File: config.mk
export PLATFORM = asap7
export DESIGN_NAME = core_bus_arbiter
export DESIGN_NICKNAME = d
export VERILOG_FILES = /design/src/rtl/core_bus_arbiter.sv
export SDC_FILE = /design/constraint.sdc
export NUM_CORES = 1
export LEC_CHECK = 0
export BUFFER_PORTS_ARGS = -buffer_cell BUFx2_ASAP7_75t_R
export CORE_MARGIN = 1.2
export CORE_UTILIZATION = 35
export CORNER = WC
export CTS_CLUSTER_DIAMETER = 50
export CTS_CLUSTER_SIZE = 24
export DETAILED_ROUTE_END_ITERATION = 8
export GPL_TIMING_DRIVEN = 0
export PLACE_DENSITY = 0.69
export SETUP_SLACK_MARGIN = 5.0
export SLEW_MARGIN = 20
export SYNTH_ARGS = -nofsm -noshare
export SYNTH_HDL_FRONTEND = slang
export SYNTH_SLANG_ARGS = --single-unit
File: constraint.sdc
# times in ps, capacitances in fF
create_clock -name i_CLK -period 419 [get_ports i_CLK]
set_input_delay 41.9 -clock i_CLK [delete_from_list [all_inputs] [get_ports i_CLK]]
set_output_delay 41.9 -clock i_CLK [all_outputs]
set_load 0.5 [all_outputs]
File: src/rtl/core_bus_arbiter.sv
// Arbitrates NUM_CH requester channels onto one Wishbone classic master port.
// Each transaction completes with a one-cycle grant carrying read data and an error flag.
module core_bus_arbiter #(
    parameter int unsigned NUM_CH         = 2,
    parameter int unsigned ADDR_WIDTH     = 32,
    parameter int unsigned TIMEOUT_CYCLES = 255,
    parameter int unsigned ROUND_ROBIN    = 1
) (
    input  logic                         i_CLK,
    input  logic                         i_RST,
    input  logic [NUM_CH-1:0]            i_CH_REQ,
    input  logic [NUM_CH*ADDR_WIDTH-1:0] i_CH_ADDR,
    input  logic [NUM_CH*32-1:0]         i_CH_WDATA,
    input  logic [NUM_CH-1:0]            i_CH_WE,
    input  logic [NUM_CH*2-1:0]          i_CH_HB,
    output logic [NUM_CH-1:0]            o_CH_GNT,
    output logic [31:0]                  o_CH_RDATA,
    output logic                         o_CH_ERR,
    output logic [ADDR_WIDTH-1:0]        o_ADDR,
    output logic [31:0]                  o_DATA,
    output logic                         o_WE,
    output logic [3:0]                   o_SEL,
    output logic                         o_STB,
    output logic                         o_CYC,
    input  logic [31:0]                  i_DATA,
    input  logic                         i_ACK,
    input  logic                         i_ERR
);

    localparam int unsigned CH_W    = (NUM_CH > 1) ? $clog2(NUM_CH) : 1;
    localparam int unsigned TO_W    = (TIMEOUT_CYCLES > 1) ? $clog2(TIMEOUT_CYCLES) : 1;
    localparam int unsigned TO_LAST = (TIMEOUT_CYCLES == 0) ? 0 : TIMEOUT_CYCLES - 1;

    typedef enum logic [1:0] {
        IDLE = 2'd0,
        BUS  = 2'd1,
        DONE = 2'd2
    } state_t;

    state_t                  state_q;
    logic                    cyc_q;
    logic                    we_q;
    logic [3:0]              sel_q;
    logic [ADDR_WIDTH-1:0]   addr_q;
    logic [31:0]             data_q;
    logic [NUM_CH-1:0]       gnt_q;
    logic [31:0]             rdata_q;
    logic                    err_q;
    logic [TO_W-1:0]         to_cnt_q;
    logic [CH_W-1:0]         rr_ptr_q;
    logic [CH_W-1:0]         idx_q;
    logic [1:0]              addr_lo_q;
    logic [1:0]              hb_q;

    logic                    win_vld_d;
    logic [CH_W-1:0]         win_idx_d;
    logic [CH_W-1:0]         cand_d;
    logic [ADDR_WIDTH-1:0]   sel_addr_d;
    logic [31:0]             sel_wdata_d;
    logic                    sel_we_d;
    logic [1:0]              sel_hb_d;
    logic                    bad_d;
    logic [3:0]              be_d;
    logic [31:0]             lanes_d;
    logic [31:0]             rd_shift_d;
    logic [31:0]             rd_ext_d;
    logic                    timeout_d;

    // Winner search: rotating start after the last grant, or lowest index first.
    always_comb begin
        win_vld_d = 1'b0;
        win_idx_d = '0;
        cand_d    = '0;
        for (int unsigned i = 0; i < NUM_CH; i++) begin
            if (ROUND_ROBIN != 0) begin
                cand_d = CH_W'((32'(rr_ptr_q) + i + 1) % NUM_CH);
            end else begin
                cand_d = CH_W'(i);
            end
            if (!win_vld_d && i_CH_REQ[cand_d]) begin
                win_vld_d = 1'b1;
                win_idx_d = cand_d;
            end
        end
    end

    always_comb begin
        sel_addr_d  = '0;
        sel_wdata_d = '0;
        sel_we_d    = 1'b0;
        sel_hb_d    = '0;
        for (int unsigned k = 0; k < NUM_CH; k++) begin
            if (win_idx_d == CH_W'(k)) begin
                sel_addr_d  = i_CH_ADDR[k*ADDR_WIDTH +: ADDR_WIDTH];
                sel_wdata_d = i_CH_WDATA[k*32 +: 32];
                sel_we_d    = i_CH_WE[k];
                sel_hb_d    = i_CH_HB[k*2 +: 2];
            end
        end
    end

    // Byte-lane decode and alignment check for the selected request.
    always_comb begin
        bad_d   = 1'b0;
        be_d    = 4'b0000;
        lanes_d = sel_wdata_d;
        case (sel_hb_d)
            2'b00: begin
                be_d    = 4'b0001 << sel_addr_d[1:0];
                lanes_d = {4{sel_wdata_d[7:0]}};
            end
            2'b01: begin
                bad_d   = sel_addr_d[0];
                be_d    = sel_addr_d[1] ? 4'b1100 : 4'b0011;
                lanes_d = {2{sel_wdata_d[15:0]}};
            end
            2'b10: begin
                bad_d = (sel_addr_d[1:0] != 2'b00);
                be_d  = 4'b1111;
            end
            default: bad_d = 1'b1;
        endcase
    end

    always_comb begin
        rd_shift_d = i_DATA >> {addr_lo_q, 3'b000};
        case (hb_q)
            2'b00:   rd_ext_d = {24'h000000, rd_shift_d[7:0]};
            2'b01:   rd_ext_d = {16'h0000, rd_shift_d[15:0]};
            default: rd_ext_d = rd_shift_d;
        endcase
    end

    assign timeout_d = (TIMEOUT_CYCLES != 0) && (to_cnt_q == TO_W'(TO_LAST));

    always_ff @(posedge i_CLK) begin
        if (i_RST) begin
            state_q   <= IDLE;
            cyc_q     <= 1'b0;
            we_q      <= 1'b0;
            sel_q     <= '0;
            addr_q    <= '0;
            data_q    <= '0;
            gnt_q     <= '0;
            rdata_q   <= '0;
            err_q     <= 1'b0;
            to_cnt_q  <= '0;
            rr_ptr_q  <= CH_W'(NUM_CH - 1);
            idx_q     <= '0;
            addr_lo_q <= '0;
            hb_q      <= '0;
        end else begin
            unique case (state_q)
                IDLE: begin
                    if (win_vld_d) begin
                        idx_q     <= win_idx_d;
                        rr_ptr_q  <= win_idx_d;
                        addr_lo_q <= sel_addr_d[1:0];
                        hb_q      <= sel_hb_d;
                        addr_q    <= {sel_addr_d[ADDR_WIDTH-1:2], 2'b00};
                        data_q    <= lanes_d;
                        if (bad_d) begin
                            // Illegal size/alignment never reaches the bus.
                            state_q <= DONE;
                            gnt_q   <= NUM_CH'(1) << win_idx_d;
                            err_q   <= 1'b1;
                            rdata_q <= '0;
                        end else begin
                            state_q  <= BUS;
                            cyc_q    <= 1'b1;
                            we_q     <= sel_we_d;
                            sel_q    <= be_d;
                            to_cnt_q <= '0;
                        end
                    end
                end
                BUS: begin
                    if (i_ERR || i_ACK || timeout_d) begin
                        state_q <= DONE;
                        cyc_q   <= 1'b0;
                        we_q    <= 1'b0;
                        sel_q   <= '0;
                        gnt_q   <= NUM_CH'(1) << idx_q;
                        err_q   <= i_ERR || !i_ACK;
                        rdata_q <= (i_ACK && !i_ERR) ? rd_ext_d : 32'h0;
                    end else begin
                        to_cnt_q <= to_cnt_q + TO_W'(1);
                    end
                end
                DONE: begin
                    state_q <= IDLE;
                    gnt_q   <= '0;
                    err_q   <= 1'b0;
                    rdata_q <= '0;
                end
                default: state_q <= IDLE;
            endcase
        end
    end

    assign o_CYC      = cyc_q;
    assign o_STB      = cyc_q;
    assign o_WE       = we_q;
    assign o_SEL      = sel_q;
    assign o_ADDR     = addr_q;
    assign o_DATA     = data_q;
    assign o_CH_GNT   = gnt_q;
    assign o_CH_RDATA = rdata_q;
    assign o_CH_ERR   = err_q;

endmodule
==> summary.md, run 1 <==
| Metric | Value |
|---|---|
| Failing checks | `negative setup slack` |
| Finished Cell Area | `151 um2` |
| Routed wl M3 | `1620 um` |
| Synth warn | `1` |
| # DRC | `0` |
| WHS | `8.13 ps` |
| Highest cell delay on the worst timing path | `79 ps` |
| Placed cell area | `135 um2` |
| GR Util M4 | `0.0565` |
| Crit share post-route | `1.06` |
| Fin Clk Skew | `9.50 ps` |
| Reg clk slew, reported paths | `25 ps` |
| Slew HR | `0.679` |
| First-pass GRT wire length | `5160 um` |
| GRT Overall Usage | `0.101` |
| FMAX | `2250 MHz` |
| Seq pwr share | `0.309` |
| R2R Setup Slk | `-26 ps` |
| DR pass1 iterations | `4` |
| Diode count | `0` |
| Final setup viols | `49` |
| Clk pwr share | `0.281` |
| Pwr dens | `7240 nW/um2` |
| Power Total | `0.00109 W` |
| Worst path bufs/invs | `2` |
| Reg2reg start | `to_cnt_q[1]` |
| TritonCTS clock tree | `built` |
| WP data arrival | `548 ps` |
| H-tree level count | `4` |
| Vias per cell | `6.78` |
| Async SR Flop Fraction | `0` |
| Cell chain of the critical path | `BUFx6f, OR4x1, OR5x1, AND3x4, NOR2x2, BUFx6f, AO22x2, OA21x2` |
| Crit path kind | `reg -> reg` |
| Largest family of logic cells by synthesized area | `compound AO/OA/AOI/OAI gates` |
| Root buffer cell | `BUFx4` |
| Cell mode on critical path | `BUFx6f` |
| Via count | `10075` |
| Core box area | `312 um2` |
| Setup ws final | `-25.7 ps` |
| Worst setup endpoint | `o_SEL[0]` |
| Routed len/inst | `2.37 um` |
| Minimum clock period | `445 ps` |
| Sequential element share of the synthesized area | `0.311` |
| Vias in the first global route | `9456` |
| Maxcap violations | `0` |
| Total I/O pin count | `278` |
| Max rail drop VDD | `2.76 mV` |
| Clock sink count | `119` |
| Net Sw Power | `0.000325 W` |
| Worst EP required | `523 ps` |
| M4 wire length | `503 um` |
| Max FO, Critical Path | `6` |
| Number of fill cells | `1670` |
| Die W | `20.2 um` |
| Multi-input logic area | `61.7 um2` |
| Crit path max-delay cell type | `DFFHQNx1` |
| Top delay family on crit path | `simple AND/OR/NAND/NOR gates` |
| Fraction of layout cells with a size suffix above 1 | `0.603` |
| Syn Inst Count | `979` |
| Reg area | `34.7 um2` |
| M2 Use GR | `0.217` |
| Num CTS Buffers | `17` |
| Pin count of the biggest net entering global routing | `17` |
| Layer with the highest usage | `M2` |
| Skew-Pair Late Insertion Delay | `125 ps` |
| DPL Wire Length | `2710 um` |
| PortBufs | `274` |
| Syn_area_per_cell | `0.114 um2` |
| Run status | `complete, but fails checks` |
| Crit end category | `register` |
| Combinational power share | `0.410` |
| Worst-Margin Slew | `103 ps` |
| Critical path depth | `8` |
| Adder-cell area share of the yosys netlist | `0` |
| Pleak | `2020 nW` |
| ANT nets after route | `0` |
| Worst hold path type | `in -> reg` |
| Drt first-iter violations | `151` |
| Cell internal pwr | `0.000763 W` |
| Drt total wl | `3520 um` |
| Gpl congestion | `0.560` |
| Worst setup path startpoint | `to_cnt_q[1]` |
| Yosys cell types | `38` |
| Count of pins over their slew limit | `0` |
| Unrepaired setup endpoints after global routing | `yes` |
| Synthesized flop and latch total | `119` |
| XOR/XNOR Fraction of Synth Area | `0` |
| Compound-Gate Fraction of Synth Area | `0.368` |
| Simple-Gate Fraction of Synth Area | `0.178` |
| Nature of the critical path startpoint | `register` |
| Reg-to-reg critical path endpoint | `o_SEL[0]` |
| M2 WL | `1280 um` |
| Initial Util | `0.357` |
| Commonest register cell after synthesis | `DFFHQNx1` |
| Num rows | `65` |
| Switching share of power | `0.298` |
| Die area | `410 um2` |
| Die height | `20.2 um` |
| Final Hold Vio Count | `0` |
| Register-to-Register Path Depth | `8` |
| Mapped cell area | `111 um2` |
| Clock Path Buffers | `2` |
| Fin nets | `1515` |
| M3 GRT Util | `0.196` |
| Grt ovf | `0` |
| Area Overhead vs Synth | `35.1%` |
| Worst hold path startpoint | `i_DATA[28]` |
-- cells in the final DEF, fill, tap and decap left out, types with 30 or more instances in the layout --
cell type / count
BUFx3: 34
DFFHQNx1: 119
INVx1: 118
AOI21x1: 41
NAND2x1: 30
AND2x2: 99
BUFx2: 404
AO21x1: 156
OA21x2: 60
OA211x2: 82
-- timing repair --
| action | CTS | global route |
|---|---|---|
| hold buffers | 27 | 7 |
| endpoints found under the setup margin | 106 | 94 |
| gates cloned | 7 | 5 |
| setup buffers | 36 | 11 |
| pin swaps | 33 | 33 |
| gates resized for setup | 75 | 48 |
| endpoints found under the hold margin | 29 | 7 |
-- flip-flops by register name (all words and copies together) (netlist names) --
name and count:
o_CH_RDATA 32, to_cnt_q 8, o_CYC 1, idx_q 1, addr_lo_q 2, o_CH_GNT 2, o_SEL 4, o_CH_ERR 1
state_q 2, o_DATA 32, rr_ptr_q 1, hb_q 2, o_ADDR 30, o_WE 1
-- power by group through the flow --
stage	combinational, W	sequential, W	clock (W)
floorplan	0.000291	0.000344	0
global placement	0.000392	0.000345	0
detailed placement	0.000394	0.000345	0
CTS	0.000432	0.000336	0.000308
global route	0.000469	0.000338	0.000318
finish	0.000447	0.000336	0.000306
-- cell type report --
cell class | instances | share of cell area
Timing Repair Buffer | 365 | 0.189
Inverter | 120 | 0.0354
Clock inverter | 8 | 0.00465
Tap cell | 130 | 0.0252
Sequential cell | 119 | 0.231
Multi-Input combinational cell | 605 | 0.410
Tie cell | 2 | 0.000581
Buffer | 113 | 0.0737
Clock buffer | 24 | 0.0308
-- worst min-delay path by stage --
| stage | endpoint | slack (ps) | cells past startpoint |
|---|---|---|---|
| final | o_CH_RDATA[28] | 8 | 5 |
| after global routing | o_DATA[29] | 6 | 4 |
| after CTS | to_cnt_q[0] | 1 | 4 |
| after detailed placement | o_CH_RDATA[28] | 92 | 3 |
| after global placement | o_CH_RDATA[28] | 91 | 3 |
| after floorplan | o_CH_RDATA[24] | 57 | 2 |
-- cell families after synthesis --
group / count (synthesis)
compound gates: 386
buf+inv: 254
simple gates: 219
flops: 119
other cells: 1
-- metrics by stage --
| stage | setup TNS, ps | cells | util | setup WS, ps |
|---|---|---|---|---|
| global route | -914 | 1486 | 0.483 | -34.6 |
| floorplan | -1082 | 980 | - | -39.2 |
| finish | -451 | 1486 | 0.483 | -25.7 |
| global placement | -4962 | 1384 | 0.434 | -90.0 |
| CTS | -328 | 1473 | 0.474 | -18.7 |
| detailed placement | -5032 | 1384 | 0.434 | -89.3 |
-- worst min-delay path, stage by stage --
cell,delay [ps]
BUFx2,23
BUFx2,30
BUFx2,30
NAND2x1,18
AOI21x1,15
-- Yosys cell counts (all sizes together) (3+ instances only) --
| cell type | number | area share |
|---|---|---|
| AO32 | 3 | 0.0031 |
| OA211 | 82 | 0.086 |
| OA21 | 60 | 0.055 |
| BUF | 134 | 0.095 |
| AO22 | 12 | 0.014 |
| AOI21 | 41 | 0.043 |
| AND4 | 6 | 0.0058 |
| NOR2 | 11 | 0.0092 |
| NAND2 | 34 | 0.027 |
| OR4 | 4 | 0.0038 |
| AO221 | 3 | 0.0039 |
| AND3 | 9 | 0.0071 |
| OR3 | 23 | 0.018 |
| OA31 | 9 | 0.018 |
| OAI21 | 3 | 0.0031 |
| AND2 | 103 | 0.081 |
| OR2 | 26 | 0.022 |
| AOI221 | 4 | 0.0073 |
| DFFHQN | 119 | 0.31 |
| INV | 120 | 0.048 |
| AO21 | 167 | 0.13 |
-- layer usage --
layer,up-vias,part of all wire
M7,-,0
M6,0,0
M5,0,0.032
M4,125,0.14
M3,698,0.46
M2,5264,0.36
M1,3988,-
Power figures use the tool's default switching activity.
==> run 2, diff against run 1 <==
--- a/config.mk
+++ b/config.mk
@@ -5,6 +5,7 @@
 export SDC_FILE = /design/constraint.sdc
 export NUM_CORES = 1
 export LEC_CHECK = 0
+export ABC_AREA = 1
 export BUFFER_PORTS_ARGS = -buffer_cell BUFx2_ASAP7_75t_R
 export CORE_MARGIN = 1.2
 export CORE_UTILIZATION = 35
==> summary.md, run 2 <==
| Metric | Value |
|---|---|
| Run status | `complete, but fails checks` |
| Failing checks | `negative setup slack` |
| Drt total wl | `3360 um (-4.6%)` |
| Fin Clk Skew | `7.29 ps (-2.22 ps)` |
| Initial Util | `0.357 (about the same)` |
| Count of pins over their slew limit | `0 (unchanged)` |
| Worst hold endpoint | `o_CH_RDATA[11]` |
| Core box area | `302 um2 (-3.0%)` |
| M2 WL | `1220 um (-4.7%)` |
| Crit share post-route | `1.07 (+0.00378)` |
| DR pass1 iterations | `4 (unchanged)` |
| Worst-Margin Slew | `155 ps (+51.8 ps)` |
| Vias per cell | `6.58 (-2.9%)` |
| Final Hold Vio Count | `0 (unchanged)` |
| TritonCTS clock tree | `built` |
| Slew HR | `0.517 (-0.162)` |
| Pleak | `1960 nW (-2.8%)` |
| WHS | `6.21 ps (-1.91 ps)` |
| Routed wl M3 | `1540 um (-4.9%)` |
| Most frequent cell after synthesis | `INVx1` |
| Final setup viols | `86 (+76%)` |
| Num CTS Buffers | `17 (unchanged)` |
| Vias in the first global route | `9283 (-1.8%)` |
| Clock sink count | `119 (unchanged)` |
| Minimum clock period | `446 ps (+1.58 ps)` |
| Worst EP required | `516 ps (-7 ps)` |
| WP data arrival | `543 ps (-5 ps)` |
| Area Overhead vs Synth | `42.2%` |
| Most frequent cells in the layout | `436 x BUFx2, 136 x INVx1, 122 x AO21x1` |
| Worst hold path startpoint | `i_DATA[19]` |
| Routed len/inst | `2.26 um (-4.6%)` |
| Commonest register cell after synthesis | `DFFHQNx1` |
| Fraction of layout cells with a size suffix above 1 | `0.507 (-0.0959)` |
| Mapped cell area | `108 um2 (-3.0%)` |
| Reg-to-reg critical path endpoint | `o_CH_RDATA[12]` |
| R2R Setup Slk | `-27 ps (-2 ps)` |
| Worst hold path type | `in -> reg` |
| Async SR Flop Fraction | `0 (unchanged)` |
| Grt ovf | `0 (unchanged)` |
| Synth area leader | `DFFHQNx1` |
| Synthesized flop and latch total | `119 (unchanged)` |
| Diode count | `0 (unchanged)` |
| Die W | `20.0 um (-1.3%)` |
| First-pass GRT wire length | `5000 um (-3.1%)` |
| Hold Crit Depth | `5 (unchanged)` |
| H-tree level count | `4 (unchanged)` |
| Register-to-Register Path Depth | `10 (+2)` |
| Synth warn | `1 (unchanged)` |
| Fin nets | `1517 (+0.13%)` |
| Commonest non-fill, non-tap cell in the layout | `BUFx2` |
| Maxcap violations | `0 (unchanged)` |
| Max FO, Critical Path | `10 (+4)` |
| ANT nets after route | `0 (unchanged)` |
| DPL Wire Length | `2520 um (-6.9%)` |
| M4 wire length | `419 um (-17%)` |
| Syn_area_per_cell | `0.117 um2 (+3.2%)` |
| Crit path max-delay cell type | `DFFHQNx1` |
| Crit path kind | `reg -> reg` |
| Num rows | `64 (-1.5%)` |
| Total I/O pin count | `278 (unchanged)` |
| Syn Inst Count | `920 (-6.0%)` |
| Synth top area share | `0.321 (+0.00970)` |
| Die height | `20.0 um (-1.3%)` |
| Die area | `399 um2 (-2.7%)` |
| Area contributors post-synth | `DFFHQNx1 32%, AOI21x1 12%, AO21x1 10%, OAI21x1 6.4%, INVx1 5.6%` |
| Root buffer cell | `BUFx4` |
| Highest cell delay on the worst timing path | `99 ps (+19 ps)` |
| Number of fill cells | `1535 (-8.1%)` |
| Nature of the critical path startpoint | `register` |
| Reg2reg start | `rr_ptr_q` |
| Gpl congestion | `0.545 (-2.5%)` |
| Yosys cell types | `33 (-13%)` |
| Pwr dens | `6780 nW/um2 (-6.4%)` |
| GRT Overall Usage | `0.0991 (-0.00183)` |
| Pin count of the biggest net entering global routing | `17 (unchanged)` |
| Sequential element share of the synthesized area | `0.321 (+0.00970)` |
| PortBufs | `273 (-0.36%)` |
| Power Total | `0.00104 W (-4.5%)` |
| Reg clk slew, reported paths | `22 ps (-3 ps)` |
| Crit end category | `register` |
| Unrepaired setup endpoints after global routing | `yes` |
| Skew-Pair Late Insertion Delay | `124 ps (about the same)` |
| Setup ws final | `-27.3 ps (-1.58 ps)` |
| Cell mode on critical path | `OAI21x1` |
| Via count | `9781 (-2.9%)` |
| # DRC | `0 (unchanged)` |
| Cell chain of the critical path | `OAI21x1, BUFx3, NOR2x1, NOR2x2, OAI21x1, AND3x1, BUFx6f, BUFx12f, OAI21x1, AOI21x1` |
| Drt first-iter violations | `143 (-5.3%)` |
| FMAX | `2240 MHz (-0.35%)` |
| Clock Path Buffers | `2 (unchanged)` |
| Max rail drop VDD | `2.44 mV (-12%)` |
| Synth cell count leaders | `138 x INVx1, 124 x AO21x1, 119 x DFFHQNx1` |
==> run 2: cell count changes in the layout (fill, tap and decap cells not counted), moves of 18 or more <==
cell and delta:
BUFx2 +32, AOI21x1 +67, INVx1 +18, OA211x2 -41, OA21x2 -25, AND2x2 -73
NOR2x1 +21, OAI21x1 +56, AO21x1 -34, OR2x2 -18
==> run 2: layout make-up <==
type	instances	area, um2	share of cell area
multi-input cells	556	59.9	0.390
flip-flops and latches	119	34.7	0.226
repair buffers	436	34.7	0.226
plain buffers	70	8.81	0.0573
inverters	143	6.42	0.0417
clock buffers	29	5.12	0.0333
well taps	128	3.73	0.0243
clock inverters	3	0.262	0.00171
tie cells	2	0.0875	0.000569
==> run 2: kinds of logic (layout without fill, tap and decap cells) <==
family	count (synthesis)	in the layout	share of synthesized area
AO/OA/AOI/OAI	392	392	0.396
other	1	2	0.000405
XOR/XNOR	1	1	0.00148
flip-flops	119	119	0.321
buffers and inverters	244	681	0.138
AND/OR/NAND/NOR	163	163	0.144
==> run 2: through the flow <==
step	TNS (ps)	util	setup slack [ps]	cells	area [um2]
after floorplan	-801	-	-24.4	921	109
after global placement	-3744	0.438	-67.3	1322	132
after detailed placement	-4094	0.438	-71.2	1322	132
after CTS	-653	0.500	-18.2	1472	151
after global routing	-2182	0.508	-38.1	1486	154
final	-1388	0.508	-27.3	1486	154
==> run 2: report_power, final <==
part | internal (W) | total (W) | switching [W]
clock | 0.000195 | 0.000308 | 0.000113
combinational | 0.000207 | 0.000403 | 0.000195
sequential | 0.000316 | 0.000329 | 0.0000136
==> run 2: worst max path at each step <==
stage	depth (start not counted)	to	slack (ps)	from
global route	10	o_CH_RDATA[12]	-38	rr_ptr_q
floorplan	11	to_cnt_q[1]	-24	rr_ptr_q
CTS	10	o_CH_RDATA[21]	-18	rr_ptr_q
detailed placement	11	to_cnt_q[4]	-71	rr_ptr_q
global placement	11	to_cnt_q[3]	-67	rr_ptr_q
finish	10	o_CH_RDATA[12]	-27	rr_ptr_q
==> run 2: what timing repair did <==
item                       CTS  global route
hold buffers                71            33
hold endpoints to repair    42            33
setup endpoints to repair  116           108
pin swaps                   28            23
cloned                       4             2
resized for setup           86            35
setup buffers               44             9
==> run 2: layer usage <==
metal | GRT usage | share of wire
M7 | 0 | 0
M6 | 0 | 0
M5 | 0.0395 | 0.051
M4 | 0.0531 | 0.12
M3 | 0.186 | 0.46
M2 | 0.208 | 0.36
==> run 2: critical path: cells and delay by family (launching register included) <==
kind,cells,cell delay (ps)
AND/OR/NAND/NOR,3,92
buffers and inverters,3,117
AO/OA/AOI/OAI,4,106
flip-flops,1,99
==> run 3, diff against run 2 <==
--- a/config.mk
+++ b/config.mk
@@ -14,7 +14,8 @@
 export CTS_CLUSTER_SIZE = 24
 export DETAILED_ROUTE_END_ITERATION = 8
 export GPL_TIMING_DRIVEN = 0
-export PLACE_DENSITY = 0.69
+export PLACE_DENSITY = 0.67
+export REMOVE_ABC_BUFFERS = 1
 export SETUP_SLACK_MARGIN = 5.0
 export SLEW_MARGIN = 20
 export SYNTH_ARGS = -nofsm -noshare
==> constraint.sdc (replaced) <==
# times in ps, capacitances in fF
create_clock -name i_CLK -period 480 [get_ports i_CLK]
set_input_delay 48 -clock i_CLK [delete_from_list [all_inputs] [get_ports i_CLK]]
set_output_delay 48 -clock i_CLK [all_outputs]
set_load 0.5 [all_outputs]
==> summary.md, run 3 (synthesis gave the netlist of run 2 again) <==
| Metric | Value |
|---|---|
| Run status | `complete, but fails checks` |
| Failing checks | `negative setup slack` |
| Minimum clock period | `485 ps (+38.9 ps)` |
| Core box area | `302 um2 (unchanged)` |
| Die height | `20.0 um (unchanged)` |
| Skew-Pair Late Insertion Delay | `124 ps (about the same)` |
| Crit path kind | `reg -> reg` |
| Number of instances in the placed design | `1258 (-4.8%)` |
| Finished Layout Cells | `1446 (-2.7%)` |
| DPL Wire Length | `2250 um (-11%)` |
| Combinational power share | `0.351 (-0.036)` |
| Cell chain of the critical path | `OAI21x1, BUFx6f, BUFx12f, BUFx12f, NOR2x2, NOR2x2, OAI21x1, BUFx3, NAND2x2, NOR2x2, NOR2x2, AND2x4, NOR2x2` |
| Max rail drop VDD | `2.11 mV (-13%)` |
| Crit end category | `register` |
| Cell internal pwr | `0.000645 W (-10%)` |
| Drt first-iter violations | `141 (-1.4%)` |
| DR pass1 iterations | `4 (unchanged)` |
| Worst path bufs/invs | `4 (+1)` |
| Fin nets | `1477 (-2.6%)` |
| TritonCTS clock tree | `built` |
| Commonest non-fill, non-tap cell in the layout | `BUFx2` |
| Gpl congestion | `0.545 (about the same)` |
| Switching share of power | `0.306 (-0.00300)` |
| WP data arrival | `585 ps (+41 ps)` |
| Clock Path Buffers | `2 (unchanged)` |
| Maxcap violations | `0 (unchanged)` |
| Number of fill cells | `1496 (-2.5%)` |
| Nature of the critical path startpoint | `register` |
| Via count | `9575 (-2.1%)` |
| Vias in the first global route | `8942 (-3.7%)` |
| Final setup viols | `4 (-95%)` |
| Die area | `399 um2 (unchanged)` |
| Worst-Margin Slew | `139 ps (-15.7 ps)` |
| Top delay family on crit path | `simple AND/OR/NAND/NOR gates` |
| Finished Cell Area | `150 um2 (-2.4%)` |
| Seq pwr share | `0.311 (-0.005)` |
| Worst hold path type | `in -> reg` |
| Diode count | `0 (unchanged)` |
| WHS | `4.73 ps (-1.48 ps)` |
| Worst setup endpoint | `to_cnt_q[3]` |
| Worst setup path startpoint | `rr_ptr_q` |
| Total I/O pin count | `278 (unchanged)` |
| Clock sink count | `119 (unchanged)` |
| Routed wl M3 | `1410 um (-8.9%)` |
| Critical path depth | `13 (+3)` |
| Count of pins over their slew limit | `0 (unchanged)` |
| Num CTS Buffers | `17 (unchanged)` |
| Routed len/inst | `2.16 um (-4.2%)` |
| Placed cell area | `129 um2 (-2.3%)` |
| R2R Setup Slk | `-5 ps (+22 ps)` |
| Fin Clk Skew | `7.59 ps (+0.304 ps)` |
| Vias per cell | `6.62 (+0.60%)` |
| Unrepaired setup endpoints after global routing | `yes` |
| M2 WL | `1180 um (-3.6%)` |
| Worst hold path startpoint | `i_CH_WDATA[45]` |
| M4 wire length | `432 um (+3.1%)` |
| Register-to-Register Path Depth | `13 (+3)` |
| Crit path max-delay cell type | `DFFHQNx1` |
| Reg-to-reg critical path endpoint | `to_cnt_q[3]` |
| Most frequent cells in the layout | `417 x BUFx2, 134 x INVx1, 124 x AO21x1` |
| Die W | `20.0 um (unchanged)` |
| Max FO, Critical Path | `7 (-3)` |
| Grt ovf | `0 (unchanged)` |
| Final Util | `0.496 (-0.0123)` |
| Num rows | `64 (unchanged)` |
| Root buffer cell | `BUFx4` |
| Highest cell delay on the worst timing path | `90 ps (-8 ps)` |
| PortBufs | `275 (+0.73%)` |
| Pwr dens | `6220 nW/um2 (-8.2%)` |
| Pin count of the biggest net entering global routing | `40 (+23)` |
| Reg2reg start | `rr_ptr_q` |
| Cell mode on critical path | `NOR2x2` |
| Net Sw Power | `0.000286 W (-11%)` |
| Setup ws final | `-5.23 ps (+22.1 ps)` |
| Initial Util | `0.357 (unchanged)` |
| Drt total wl | `3130 um (-6.7%)` |
| Fraction of layout cells with a size suffix above 1 | `0.489 (-0.0180)` |
| Crit share post-route | `1.01 (-0.0542)` |
| First-pass GRT wire length | `4730 um (-5.4%)` |
| Dpl ws | `-233 ps (-162 ps)` |
| Area Overhead vs Synth | `38.7%` |
| H-tree level count | `4 (unchanged)` |
| # DRC | `0 (unchanged)` |
| Clk pwr share | `0.338 (+0.042)` |
| Worst EP required | `579 ps (+63 ps)` |
| Slew HR | `0.566 (+0.0491)` |
| Pleak | `1910 nW (-3.0%)` |
| GRT Overall Usage | `0.0921 (-0.00708)` |
| ANT nets after route | `0 (unchanged)` |
| Reg clk slew, reported paths | `23 ps (about the same)` |
| FMAX | `2060 MHz (-8.0%)` |
| Final Hold Vio Count | `0 (unchanged)` |
==> run 3: cell types whose count changed in the layout (fill, tap and decap cells not counted), moves of 4 or more <==
| cell | change |
|---|---|
| BUFx6f | -17 |
| NAND2x2 | -5 |
| BUFx12f | -14 |
| AND2x4 | -4 |
| BUFx2 | -19 |
| BUFx24 | +4 |
| INVx5 | +4 |
| AND2x2 | +4 |
| NAND2x1 | +5 |
| BUFx16f | +4 |
| BUFx4f | +5 |
| BUFx3 | -12 |
==> run 3: power groups by stage <==
stage | sequential, W | combinational [W] | clock (W)
after floorplan | 0.000297 | 0.000191 | 0
after global placement | 0.000299 | 0.000274 | 0
after detailed placement | 0.000300 | 0.000287 | 0
after CTS | 0.000291 | 0.000315 | 0.000318
after global routing | 0.000291 | 0.000345 | 0.000327
final | 0.000290 | 0.000328 | 0.000315
==> run 3: repair_timing <==
| item | 4_1_cts | 5_1_grt |
|---|---|---|
| pin swaps | 10 | 13 |
| endpoints found under the hold margin | 69 | 10 |
| hold buffers | 85 | 11 |
| gates resized for setup | 29 | 14 |
| setup buffers | 30 | 31 |
| gates cloned | 1 | 1 |
| endpoints found under the setup margin | 100 | 61 |
==> run 3: worst min path at each step <==
stage / to / cells past startpoint / slack, ps
floorplan: o_CH_ERR / 1 / 39
global placement: o_DATA[10] / 1 / 90
detailed placement: o_DATA[15] / 1 / 89
CTS: o_ADDR[9] / 3 / 0.006
global route: o_DATA[29] / 4 / 0.3
finish: o_DATA[29] / 4 / 5
==> run 3: per-stage QoR <==
stage	setup TNS, ps	total power (W)
floorplan	-43808	0.000487
global placement	-72151	0.000573
detailed placement	-11919	0.000587
CTS	0	0.000925
global route	-91.2	0.000963
finish	-14.5	0.000933
==> run 3: per-layer routing <==
metal | track usage | share of wire | up-vias
M4 | 0.0534 | 0.14 | 123
M6 | 0 | 0 | 0
M7 | 0 | 0 | -
M5 | 0.0244 | 0.037 | 0
M3 | 0.171 | 0.45 | 649
M1 | - | - | 3820
M2 | 0.202 | 0.38 | 4983
==> run 3: tightest hold or removal path: stages <==
cell     delay (ps)
BUFx2            23
AO21x1           42
AOI21x1          22
AOI21x1          13
==> run 3: area by class of cell <==
type | instances | area, um2 | share of cell area
Clock buffer | 24 | 5.64 | 0.0376
Clock inverter | 8 | 0.962 | 0.00642
Inverter | 143 | 6.87 | 0.0458
Multi-Input combinational cell | 557 | 59.4 | 0.396
Sequential cell | 119 | 34.7 | 0.232
Tap cell | 128 | 3.73 | 0.0249
Tie cell | 2 | 0.0875 | 0.000583
Timing Repair Buffer | 465 | 38.5 | 0.257
